File: config.mk
export PLATFORM = ihp-sg13g2
export DESIGN_NAME = toggle_handshake_receiver
export DESIGN_NICKNAME = d
export VERILOG_FILES = /design/src/rtl/toggle_handshake_receiver_pkg.sv /design/src/rtl/toggle_handshake_receiver_sync_chain.sv /design/src/rtl/toggle_handshake_receiver.sv
export SDC_FILE = /design/constraint.sdc
export NUM_CORES = 1
export LEC_CHECK = 0
export BUFFER_PORTS_ARGS = -buffer_cell sg13g2_buf_4
export CAP_MARGIN = 20
export CELL_PAD_IN_SITES_DETAIL_PLACEMENT = 1
export CELL_PAD_IN_SITES_GLOBAL_PLACEMENT = 2
export CORE_MARGIN = 30
export CORE_UTILIZATION = 37
export CTS_CLUSTER_DIAMETER = 80
export CTS_CLUSTER_SIZE = 7
export DETAILED_ROUTE_END_ITERATION = 12
export PLACE_DENSITY = 0.9
export SLEW_MARGIN = 10
export SYNTH_ARGS = -nofsm -noshare
export SYNTH_HDL_FRONTEND = slang
export SYNTH_SLANG_ARGS = --single-unit
File: constraint.sdc
create_clock -name clk -period 2.5 [get_ports clk]
set_input_delay 0.25 -clock clk [delete_from_list [all_inputs] [get_ports clk]]
set_output_delay 0.25 -clock clk [all_outputs]
set_load 0.05 [all_outputs]
File: src/rtl/toggle_handshake_receiver_pkg.sv
// Shared definitions for the toggle handshake receiver: FSM state codes and
// default parameter values.
package toggle_handshake_receiver_pkg;

  typedef enum logic [1:0] {
    ST_INIT = 2'd0,
    ST_IDLE = 2'd1,
    ST_HOLD = 2'd2
  } state_t;

  localparam int DEF_SYNC_STAGES = 2;
  localparam int DEF_DATA_W      = 8;
  localparam int DEF_CNT_W       = 8;

endpackage

File: src/rtl/toggle_handshake_receiver_sync_chain.sv
// Multi-flop synchroniser for a single asynchronous level (the sender's
// request toggle). Resets to 0.
module toggle_handshake_receiver_sync_chain #(
  parameter int STAGES = 2
) (
  input  logic clk,
  input  logic reset_async,
  input  logic d,
  output logic q
);

  logic [STAGES-1:0] chain;

  always_ff @(posedge clk or negedge reset_async) begin
    if (!reset_async) begin
      chain <= '0;
    end else begin
      chain <= {chain[STAGES-2:0], d};
    end
  end

  assign q = chain[STAGES-1];

endmodule

File: src/rtl/toggle_handshake_receiver.sv
// Receiving end of a two-phase request/acknowledge link: each synchronised
// req_tgl toggle becomes one valid/ready event; acceptance toggles ack_tgl.
module toggle_handshake_receiver
  import toggle_handshake_receiver_pkg::*;
#(
  parameter int SYNC_STAGES = DEF_SYNC_STAGES,
  parameter int DATA_W      = DEF_DATA_W,
  parameter int CNT_W       = DEF_CNT_W
) (
  input  logic              clk,
  input  logic              reset_async,
  input  logic              req_tgl,
  input  logic [DATA_W-1:0] data_in,
  input  logic              evt_ready,
  input  logic              clr_err,
  output logic              evt_valid,
  output logic [DATA_W-1:0] evt_data,
  output logic              ack_tgl,
  output logic [CNT_W-1:0]  evt_cnt,
  output logic              proto_err,
  output state_t            dbg_state
);

  localparam int INIT_W = $clog2(SYNC_STAGES + 1);

  // Handshake: evt_valid rises with evt_data stable and stays high until the
  // cycle evt_ready is also high; that edge completes the transfer. evt_ready
  // while evt_valid is low has no effect.

  state_t              state_q, state_d;
  logic [INIT_W-1:0]   init_cnt_q, init_cnt_d;
  logic                req_seen_q, req_seen_d;
  logic [DATA_W-1:0]   evt_data_q, evt_data_d;
  logic                ack_q, ack_d;
  logic [CNT_W-1:0]    cnt_q, cnt_d;
  logic                err_q, err_d;
  logic                err_set;
  logic                sync_q;
  logic                toggle_det;

  toggle_handshake_receiver_sync_chain #(
    .STAGES (SYNC_STAGES)
  ) u_sync (
    .clk         (clk),
    .reset_async (reset_async),
    .d           (req_tgl),
    .q           (sync_q)
  );

  assign toggle_det = (sync_q != req_seen_q);

  always_ff @(posedge clk or negedge reset_async) begin
    if (!reset_async) begin
      state_q    <= ST_INIT;
      init_cnt_q <= '0;
      req_seen_q <= 1'b0;
      evt_data_q <= '0;
      ack_q      <= 1'b0;
      cnt_q      <= '0;
      err_q      <= 1'b0;
    end else begin
      state_q    <= state_d;
      init_cnt_q <= init_cnt_d;
      req_seen_q <= req_seen_d;
      evt_data_q <= evt_data_d;
      ack_q      <= ack_d;
      cnt_q      <= cnt_d;
      err_q      <= err_d;
    end
  end

  always_comb begin
    state_d    = state_q;
    init_cnt_d = init_cnt_q;
    req_seen_d = req_seen_q;
    evt_data_d = evt_data_q;
    ack_d      = ack_q;
    cnt_d      = cnt_q;
    err_set    = 1'b0;
    case (state_q)
      // Track the synchronised level until the chain has filled, so the
      // request level present at reset is absorbed rather than seen as an event.
      ST_INIT: begin
        req_seen_d = sync_q;
        if (init_cnt_q == INIT_W'(SYNC_STAGES)) begin
          state_d = ST_IDLE;
        end else begin
          init_cnt_d = init_cnt_q + INIT_W'(1);
        end
      end
      ST_IDLE: begin
        if (toggle_det) begin
          evt_data_d = data_in;
          req_seen_d = sync_q;
          state_d    = ST_HOLD;
        end
      end
      ST_HOLD: begin
        if (toggle_det) begin
          err_set    = 1'b1;
          req_seen_d = sync_q;
        end
        if (evt_ready) begin
          ack_d   = ~ack_q;
          cnt_d   = cnt_q + CNT_W'(1);
          state_d = ST_IDLE;
        end
      end
      default: state_d = ST_INIT;
    endcase
    err_d = err_set ? 1'b1 : (clr_err ? 1'b0 : err_q);
  end

  assign evt_valid = (state_q == ST_HOLD);
  assign evt_data  = evt_data_q;
  assign ack_tgl   = ack_q;
  assign evt_cnt   = cnt_q;
  assign proto_err = err_q;
  assign dbg_state = state_q;

endmodule
==> results of run 1 <==
==> cells in the final DEF, fill, tap and decap left out <==
cell type        count
sg13g2_buf_1         6
sg13g2_buf_4        38
sg13g2_dfrbpq_1     25
sg13g2_inv_1         8
sg13g2_mux2_1        9
sg13g2_mux2_2        1
sg13g2_nand2_1       4
sg13g2_nand2b_1      4
sg13g2_nand3b_1      2
sg13g2_nand4_1       1
sg13g2_nor2_1        3
sg13g2_nor3_1        3
sg13g2_nor3_2        1
sg13g2_nor4_1        3
sg13g2_o21ai_1       3
sg13g2_or2_2         1
sg13g2_xnor2_1       6
sg13g2_xor2_1        6
==> cells in the mapped netlist <==
| master | instances |
|---|---|
| sg13g2_o21ai_1 | 3 |
| sg13g2_nand2_1 | 4 |
| sg13g2_xnor2_1 | 6 |
| sg13g2_dfrbpq_1 | 25 |
| sg13g2_mux2_1 | 9 |
| sg13g2_nand3b_1 | 2 |
| sg13g2_or2_2 | 1 |
| sg13g2_nor2_1 | 3 |
| sg13g2_nand2b_1 | 4 |
| sg13g2_xor2_1 | 6 |
| sg13g2_nor3_2 | 1 |
| sg13g2_inv_1 | 5 |
| sg13g2_nor3_1 | 3 |
| sg13g2_nand4_1 | 1 |
| sg13g2_buf_2 | 1 |
| sg13g2_mux2_2 | 1 |
| sg13g2_nor4_1 | 3 |
==> power groups by stage <==
| stage | registers (mW) | clock network [mW] | logic [mW] |
|---|---|---|---|
| after CTS | 0.821 | 0.170 | 0.619 |
| after global routing | 0.832 | 0.182 | 0.642 |
| final | 0.819 | 0.163 | 0.605 |
| after floorplan | 1.02 | 0 | 0.175 |
| after detailed placement | 0.829 | 0 | 0.616 |
| after global placement | 0.825 | 0 | 0.610 |
==> worst max-delay path by stage <==
stage,start,endpoint,slack [ns],cells past startpoint
CTS,dbg_state[1]$_DFFE_PN0P_,evt_valid,1.35,4
floorplan,dbg_state[0]$_DFFE_PN0P_,evt_data[0]$_DFFE_PN0P_,1.41,3
global placement,dbg_state[0]$_DFFE_PN0P_,evt_data[6]$_DFFE_PN0P_,1.44,4
detailed placement,evt_ready,evt_cnt[6]$_DFFE_PN0P_,1.39,5
global route,dbg_state[1]$_DFFE_PN0P_,evt_valid,1.26,4
finish,dbg_state[1]$_DFFE_PN0P_,evt_valid,1.37,4
==> final cells by class <==
type                            instances  area [µm²]
Fill cell                             309        2340
Sequential cell                        25        1220
Multi-Input combinational cell         47         595
Timing Repair Buffer                   39         523
Clock buffer                            5        72.6
Inverter                                5        27.2
Clock inverter                          3        16.3
==> stage by stage <==
step	instances	setup WS [ns]	hold slack [ns]
2_1_floorplan	78	1.41	0.184
3_3_place_gp	116	1.44	0.185
3_5_place_dp	116	1.39	0.185
4_1_cts	124	1.35	0.135
5_1_grt	124	1.26	0.127
6_report	124	1.37	0.143
==> flip-flops by register name (all words and copies together) (netlist names) <==
register      count
evt_cnt           8
evt_data          8
dbg_state         2
init_cnt_q        2
u_sync.chain      2
ack_tgl           1
proto_err         1
req_seen_q        1
==> critical path: stages (launching register included) <==
cell and delay [ns]:
sg13g2_dfrbpq_1 0.21, sg13g2_buf_1 0.16, sg13g2_nand2b_1 0.13, sg13g2_inv_1 0.06, sg13g2_buf_4 0.13
==> cell families (layout without fill, tap and decap cells) <==
kind of cell,count (synthesis),count (layout),synth area share
buf+inv,6,52,0.0196
simple gates,22,22,0.113
mux,10,10,0.0987
flops,25,25,0.660
compound gates,3,3,0.0147
xor+xnor,12,12,0.0938
==> per-layer routing <==
| metal | wire, µm | share of wire | GRT usage |
|---|---|---|---|
| Metal2 | 2210 | 0.60 | 0.0834 |
| Metal3 | 1480 | 0.40 | 0.0429 |
| Metal4 | 21 | 0.0057 | 0 |
| Metal5 | 0 | 0 | 0 |
==> reports/metrics.sh, run 1 <==
STATUS='complete, no violations'
PERIOD_NEEDED_NS=1.13
VIAS=693
SYNTHESIS.AREA_UM2=1860
WORST-R2R-CELL-COUNT=4
FP-ROW-COUNT=18
PLACEMENT.IO_BUFFERS=33
FLOORPLAN.DIE.HEIGHT_UM=131
PLACED_AREA_UM2=2370
CRITPATHKIND='reg2out'
GRT_PASS1_VIAS=815
AREA_OVERHEAD_OF_THE_LAYOUT_RELATIVE_TO_SYNTHESIS_PCT=32.5
INTERNAL_POWER_mW=1.08
CTS.REPORTEDPATHS.CLKPINSLEW_NS=0.05
CTS_HOLD_REPAIR.BUFFERS=0
CTS_ROOT_BUF='sg13g2_buf_4'
DRT.ANTENNA.VIOLATING_NETS=0
SYNTH_SEQ_CELLS=25
DRT_DRC_VIOLATIONS_LEFT=0
CELL_COUNT_AFTER_SYNTHESIS=78
POWER.SHARE.SEQUENTIAL=0.516
NUM_ANTENNA_CELLS=0
NUM_TAP_CELLS=0
WORSTSETUPENDPOINTTYPE='output pin'
TOTAL_LEAKAGE_POWER_nW=152
CTS_TREE='done'
WORST_PIN_SLEW_NS=0.229
DRTPASS1ITERATIONS=4
FINAL_CELL_AREA_UM2=2460
GRT_FIRST_PASS_WIRELENGTH_UM=5600
IO-PIN-COUNT=34
DRV_SLEW=0
COMBPWRFRAC=0.381
NUMBER_OF_VIOLATIONS_REPORTED_AT_THE_END_OF_DETAILED_ROUTING_ITERATION_0=16
FINALSETUPTNS_NS=0
CLOCK.FMAX_MHz=885
POST_ROUTE_CELLS_DRIVE_ABOVE_1_SHARE=0.331
YS_TOP_CELLS_BY_AREA='sg13g2_dfrbpq_1 (66%), sg13g2_mux2_1 (8.8%), sg13g2_xnor2_1 (4.7%)'
WORST_R2R_ENDPOINT='evt_data[6]$_DFFE_PN0P_'
TIMING.HOLD.WORST.START='req_tgl'
CTS_MAX_LEVEL=2
GP_CONGESTION=0.496
TRITONCTS.NUM_BUFFERS=5
FINAL.SETUP_SKEW_NS=0.00421
FINAL-HOLD-VIOLATION-COUNT=0
CTS_RESIZED=0
YOSYSWARNINGCOUNT=1
FINAL.PERIOD_UTILIZATION=0.452
SYNTH.YOSYS.SEQ_AREA_SHARE=0.660
WORST_SETUP_PATH_START_KIND='flip-flop'
GRT_MAX_DEGREE=9
WORST_HOLD_PATH.NUM_CELLS=1
WORST_HOLD_PATH_TYPE='in2reg'
R2R_SETUP_SLACK_NS=1.42
TOTAL_SWITCHING_POWER_mW=0.510
WIRELENGTH_UM=3710
TIMING.CRITICAL_PATH.REQUIRED_NS=2.25
FLOORPLAN.DIE.WIDTH_UM=131
YOSYSTOPAREACELL='sg13g2_dfrbpq_1'
SW_FRAC=0.321
CLOCK_POWER_SHARE=0.103
TIMING.MAX_SLEW.REL_SLACK=0.909
POST_DR_WIRELENGTH_CELL_UM=29.9
FIN_UTIL=0.512
CLOCKBUFFERDEPTH=2
SYNTH.DISTINCT_CELLS=17
POWER.DENSITY_nW_PER_UM2=646
TIMING.FINAL.SETUP_VIOLATIONS=0
POST-DP-HPWL_UM=3110
CTS_POST_SETUP_BUFFERS_INSERTED=0
DRV_FANOUT=0
P_TOTAL_mW=1.59
ROUTE.DETAILED.VIAS_PER_INST=5.59
WORSTHOLDENDPOINT='u_sync.chain[0]$_DFF_PN0_'
DIE_AREA_UM2=17100
RSZ_0062_RAISED_AFTER_GLOBAL_ROUTING='no'
TIMING.RR.START='dbg_state[0]$_DFFE_PN0P_'
INSERTION_DELAY_NS=0.19
FLOORPLAN.INITIALDENSITY=0.387
AVGSYNTHCELLAREA_UM2=23.8
VDD.IR_DROP.WORST_uV=4630
CAP_VIOLATIONS=0
TIMING.CRITICAL_PATH.ARRIVAL_NS=0.88
FP.COREAREA_UM2=4800
SYNTH.NET_COUNT=91
DESIGN.FINAL.NETS=136
TRITONCTS_NUM_SINKS=25
GLOBALROUTEOVERFLOWTOTAL=0
GRT_UTIL_ALL_LAYERS=0.0304
CRITICAL_PATH_PEAK_FANOUT=7
GRT_ANTENNA_BEFORE_REPAIR=0
YOSYSTOPAREACELLSHARE=0.660
Power figures use the tool's default switching activity.
==> inputs of run 2 (changes only) <==
Settings changed: CORE_UTILIZATION 37 to 35, PLACE_DENSITY 0.9 to 0.86.
Clock period 2.5 ns to 1.05 ns, I/O delays scaled along.
==> reports/metrics.sh, run 2 (synthesized netlist as in run 1, its figures left out) <==
STATUS='complete, no violations'  # unchanged
PERIOD_NEEDED_NS=0.962
WORST_SETUP_PATH_START_KIND='flip-flop'  # unchanged
GRT_UTIL_ALL_LAYERS=0.0309  # was 0.0304
WORST_PIN_SLEW_NS=0.221  # was 0.229 ns
VIAS=697  # was 693
TOTAL_SWITCHING_POWER_mW=1.22  # was 0.510 mW
AREA_OVERHEAD_OF_THE_LAYOUT_RELATIVE_TO_SYNTHESIS_PCT=34.1  # was 32.5%
TIMING.CRITICAL_PATH.REQUIRED_NS=0.94  # was 2.25 ns
CTS_MAX_LEVEL=2  # unchanged
TOTAL_LEAKAGE_POWER_nW=173  # was 152 nW
DESIGN.FINAL.NETS=138  # was 136
CRITICAL_PATH_PEAK_FANOUT=7  # unchanged
FINAL.PERIOD_UTILIZATION=0.917
FIN_UTIL=0.478  # was 0.512
CTS_POST_SETUP_BUFFERS_INSERTED=0  # unchanged
CRITPATHKIND='reg2out'  # unchanged
WORSTSETUPSTARTPOINT='dbg_state[1]$_DFFE_PN0P_'  # unchanged
FINAL.SETUP_SKEW_NS=0.00289  # was 0.00421 ns
IO-PIN-COUNT=34  # unchanged
GRT_MAX_DEGREE=9  # unchanged
WORST_HOLD_PATH_TYPE='in2async'  # was in2reg
ROUTE.DETAILED.VIAS_PER_INST=5.53  # was 5.59
WIRELENGTH_UM=3740  # was 3710 µm
POST_DR_WIRELENGTH_CELL_UM=29.7  # was 29.9 µm
POWER.SHARE.SEQUENTIAL=0.517  # was 0.516
TRITONCTS_NUM_SINKS=25  # unchanged
TIMING.CRITICAL_PATH.ARRIVAL_NS=0.86  # was 0.88 ns
PLACE_WS_NS=0.111  # was 1.39 ns
DRV_FANOUT=0  # unchanged
CLOCKBUFFERDEPTH=2  # unchanged
WORSTSETUPENDPOINTTYPE='output pin'  # unchanged
CTS.REPORTEDPATHS.CLKPINSLEW_NS=0.05  # about the same
POWER.DENSITY_nW_PER_UM2=1520  # was 646 nW/µm²
TIMING.FINAL.SETUP_VIOLATIONS=0  # unchanged
TIMING.RR.START='u_sync.chain[1]$_DFF_PN0_'  # was dbg_state[0]$_DFFE_PN0P_
FINAL_CELL_AREA_UM2=2490  # was 2460 µm²
INSERTION_DELAY_NS=0.20  # was 0.19 ns
PLACED_AREA_UM2=2380  # was 2370 µm²
GRT_PASS1_VIAS=791  # was 815
CTS_RESIZED=0  # unchanged
DRTPASS1ITERATIONS=2  # was 4
FP-ROW-COUNT=19  # was 18
FLOORPLAN.DIE.HEIGHT_UM=133  # was 131 µm
CLOCK.FMAX_MHz=1040
CTS_ROOT_BUF='sg13g2_buf_4'  # unchanged
FLOORPLAN.DIE.WIDTH_UM=133  # was 131 µm
R2R_SETUP_SLACK_NS=0.11  # was 1.42 ns
NUM_ANTENNA_CELLS=0  # unchanged
PLACEMENT.IO_BUFFERS=33  # unchanged
FP.COREAREA_UM2=5210  # was 4800 µm²
CP-ENDPOINT='evt_valid'  # unchanged
FLOORPLAN.INITIALDENSITY=0.357  # was 0.387
POST-DP-HPWL_UM=3140  # was 3110 µm
WORST_SLACK_NS=0.0875  # was 1.37 ns
INTERNAL_POWER_mW=2.58  # was 1.08 mW
WORST-R2R-CELL-COUNT=4  # unchanged
DRV_SLEW=0  # unchanged
FINAL_CELL_MIX='sg13g2_buf_4 (38), sg13g2_dfrbpq_1 (23), sg13g2_mux2_1 (9)'  # was sg13g2_buf_4 (38), sg13g2_dfrbpq_1 (25), sg13g2_mux2_1 (9)
CTS_TREE='done'  # unchanged
NUM_TAP_CELLS=0  # unchanged
DRT_DRC_VIOLATIONS_LEFT=0  # unchanged
TRITONCTS.NUM_BUFFERS=5  # unchanged
RSZ_0062_RAISED_AFTER_GLOBAL_ROUTING='no'  # unchanged
WORST_R2R_ENDPOINT='evt_data[5]$_DFFE_PN0P_'  # was evt_data[6]$_DFFE_PN0P_
FINALSETUPTNS_NS=0  # unchanged
COMBPWRFRAC=0.380  # was 0.381
DRT.ANTENNA.VIOLATING_NETS=0  # unchanged
CTS_HOLD_REPAIR.BUFFERS=1  # was 0
GRT_FIRST_PASS_WIRELENGTH_UM=5700  # was 5600 µm
POST_ROUTE_CELLS_DRIVE_ABOVE_1_SHARE=0.357  # was 0.331
FINAL-HOLD-VIOLATION-COUNT=0  # unchanged
TIMING.MAX_SLEW.REL_SLACK=0.912  # was 0.909
LAYOUT_COMMONEST_CELL='sg13g2_buf_4'  # unchanged
NUMBER_OF_VIOLATIONS_REPORTED_AT_THE_END_OF_DETAILED_ROUTING_ITERATION_0=11  # was 16
CLOCK_POWER_SHARE=0.103  # about the same
GRT_ANTENNA_BEFORE_REPAIR=0  # unchanged
CAP_VIOLATIONS=0  # unchanged
DIE_AREA_UM2=17600  # was 17,100 µm²
GLOBALROUTEOVERFLOWTOTAL=0  # unchanged
GP_CONGESTION=0.550  # was 0.496
VDD.IR_DROP.WORST_uV=20200  # was 4630 µV
SW_FRAC=0.320  # was 0.321
FILLER_CELL_COUNT=350  # was 309
run 2: changes by cell type in the layout (fill, tap and decap cells not counted):
cell	change
sg13g2_dlygate4sd3_1	+1
sg13g2_buf_2	+2
sg13g2_buf_1	-1
sg13g2_dfrbpq_2	+2
sg13g2_dfrbpq_1	-2
run 2: layer usage:
| metal | GRT usage | part of all wire | wire length, µm | vias up |
|---|---|---|---|---|
| Metal5 | 0 | 0 | 0 | - |
| Metal4 | 0 | 0 | 0 | 0 |
| Metal2 | 0.0649 | 0.44 | 1660 | 320 |
| Metal1 | - | - | - | 377 |
| Metal3 | 0.0591 | 0.56 | 2080 | 0 |
run 2: worst min-delay path by stage:
stage	to	from	cells after the start
detailed placement	u_sync.chain[1]$_DFF_PN0_	u_sync.chain[0]$_DFF_PN0_	0
finish	dbg_state[0]$_DFFE_PN0P_	reset_async	1
CTS	dbg_state[0]$_DFFE_PN0P_	reset_async	1
floorplan	u_sync.chain[0]$_DFF_PN0_	req_tgl	0
global route	dbg_state[0]$_DFFE_PN0P_	reset_async	1
global placement	u_sync.chain[1]$_DFF_PN0_	u_sync.chain[0]$_DFF_PN0_	0
run 2: stage by stage:
step,hold WS (ns),total power [mW],std cells
2_1_floorplan,0.137,2.86,78
3_3_place_gp,0.186,3.43,117
4_1_cts,0.0835,3.85,126
6_report,0.0891,3.80,126
5_1_grt,0.0742,3.99,126
3_5_place_dp,0.185,3.46,117
run 2: area by class of cell:
type / count / area (µm²) / area share
clock buffer: 5 / 72.6 / 0.0292
multi-input combinational: 47 / 595 / 0.239
sequential: 25 / 1230 / 0.493
clock inverter: 3 / 16.3 / 0.00656
timing repair buffer: 41 / 550 / 0.221
inverter: 5 / 27.2 / 0.0109
run 2: power groups by stage:
stage	logic [mW]	clock network, mW	registers [mW]
3_3_place_gp	1.46	0	1.97
6_report	1.44	0.390	1.96
3_5_place_dp	1.47	0	1.99
2_1_floorplan	0.416	0	2.45
5_1_grt	1.55	0.440	1.99
4_1_cts	1.48	0.399	1.97
run 2: critical path: stages, from the launching register on:
cell             delay, ns
sg13g2_dfrbpq_2       0.20
sg13g2_buf_1          0.15
sg13g2_nand2b_1       0.13
sg13g2_inv_1          0.06
sg13g2_buf_4          0.13
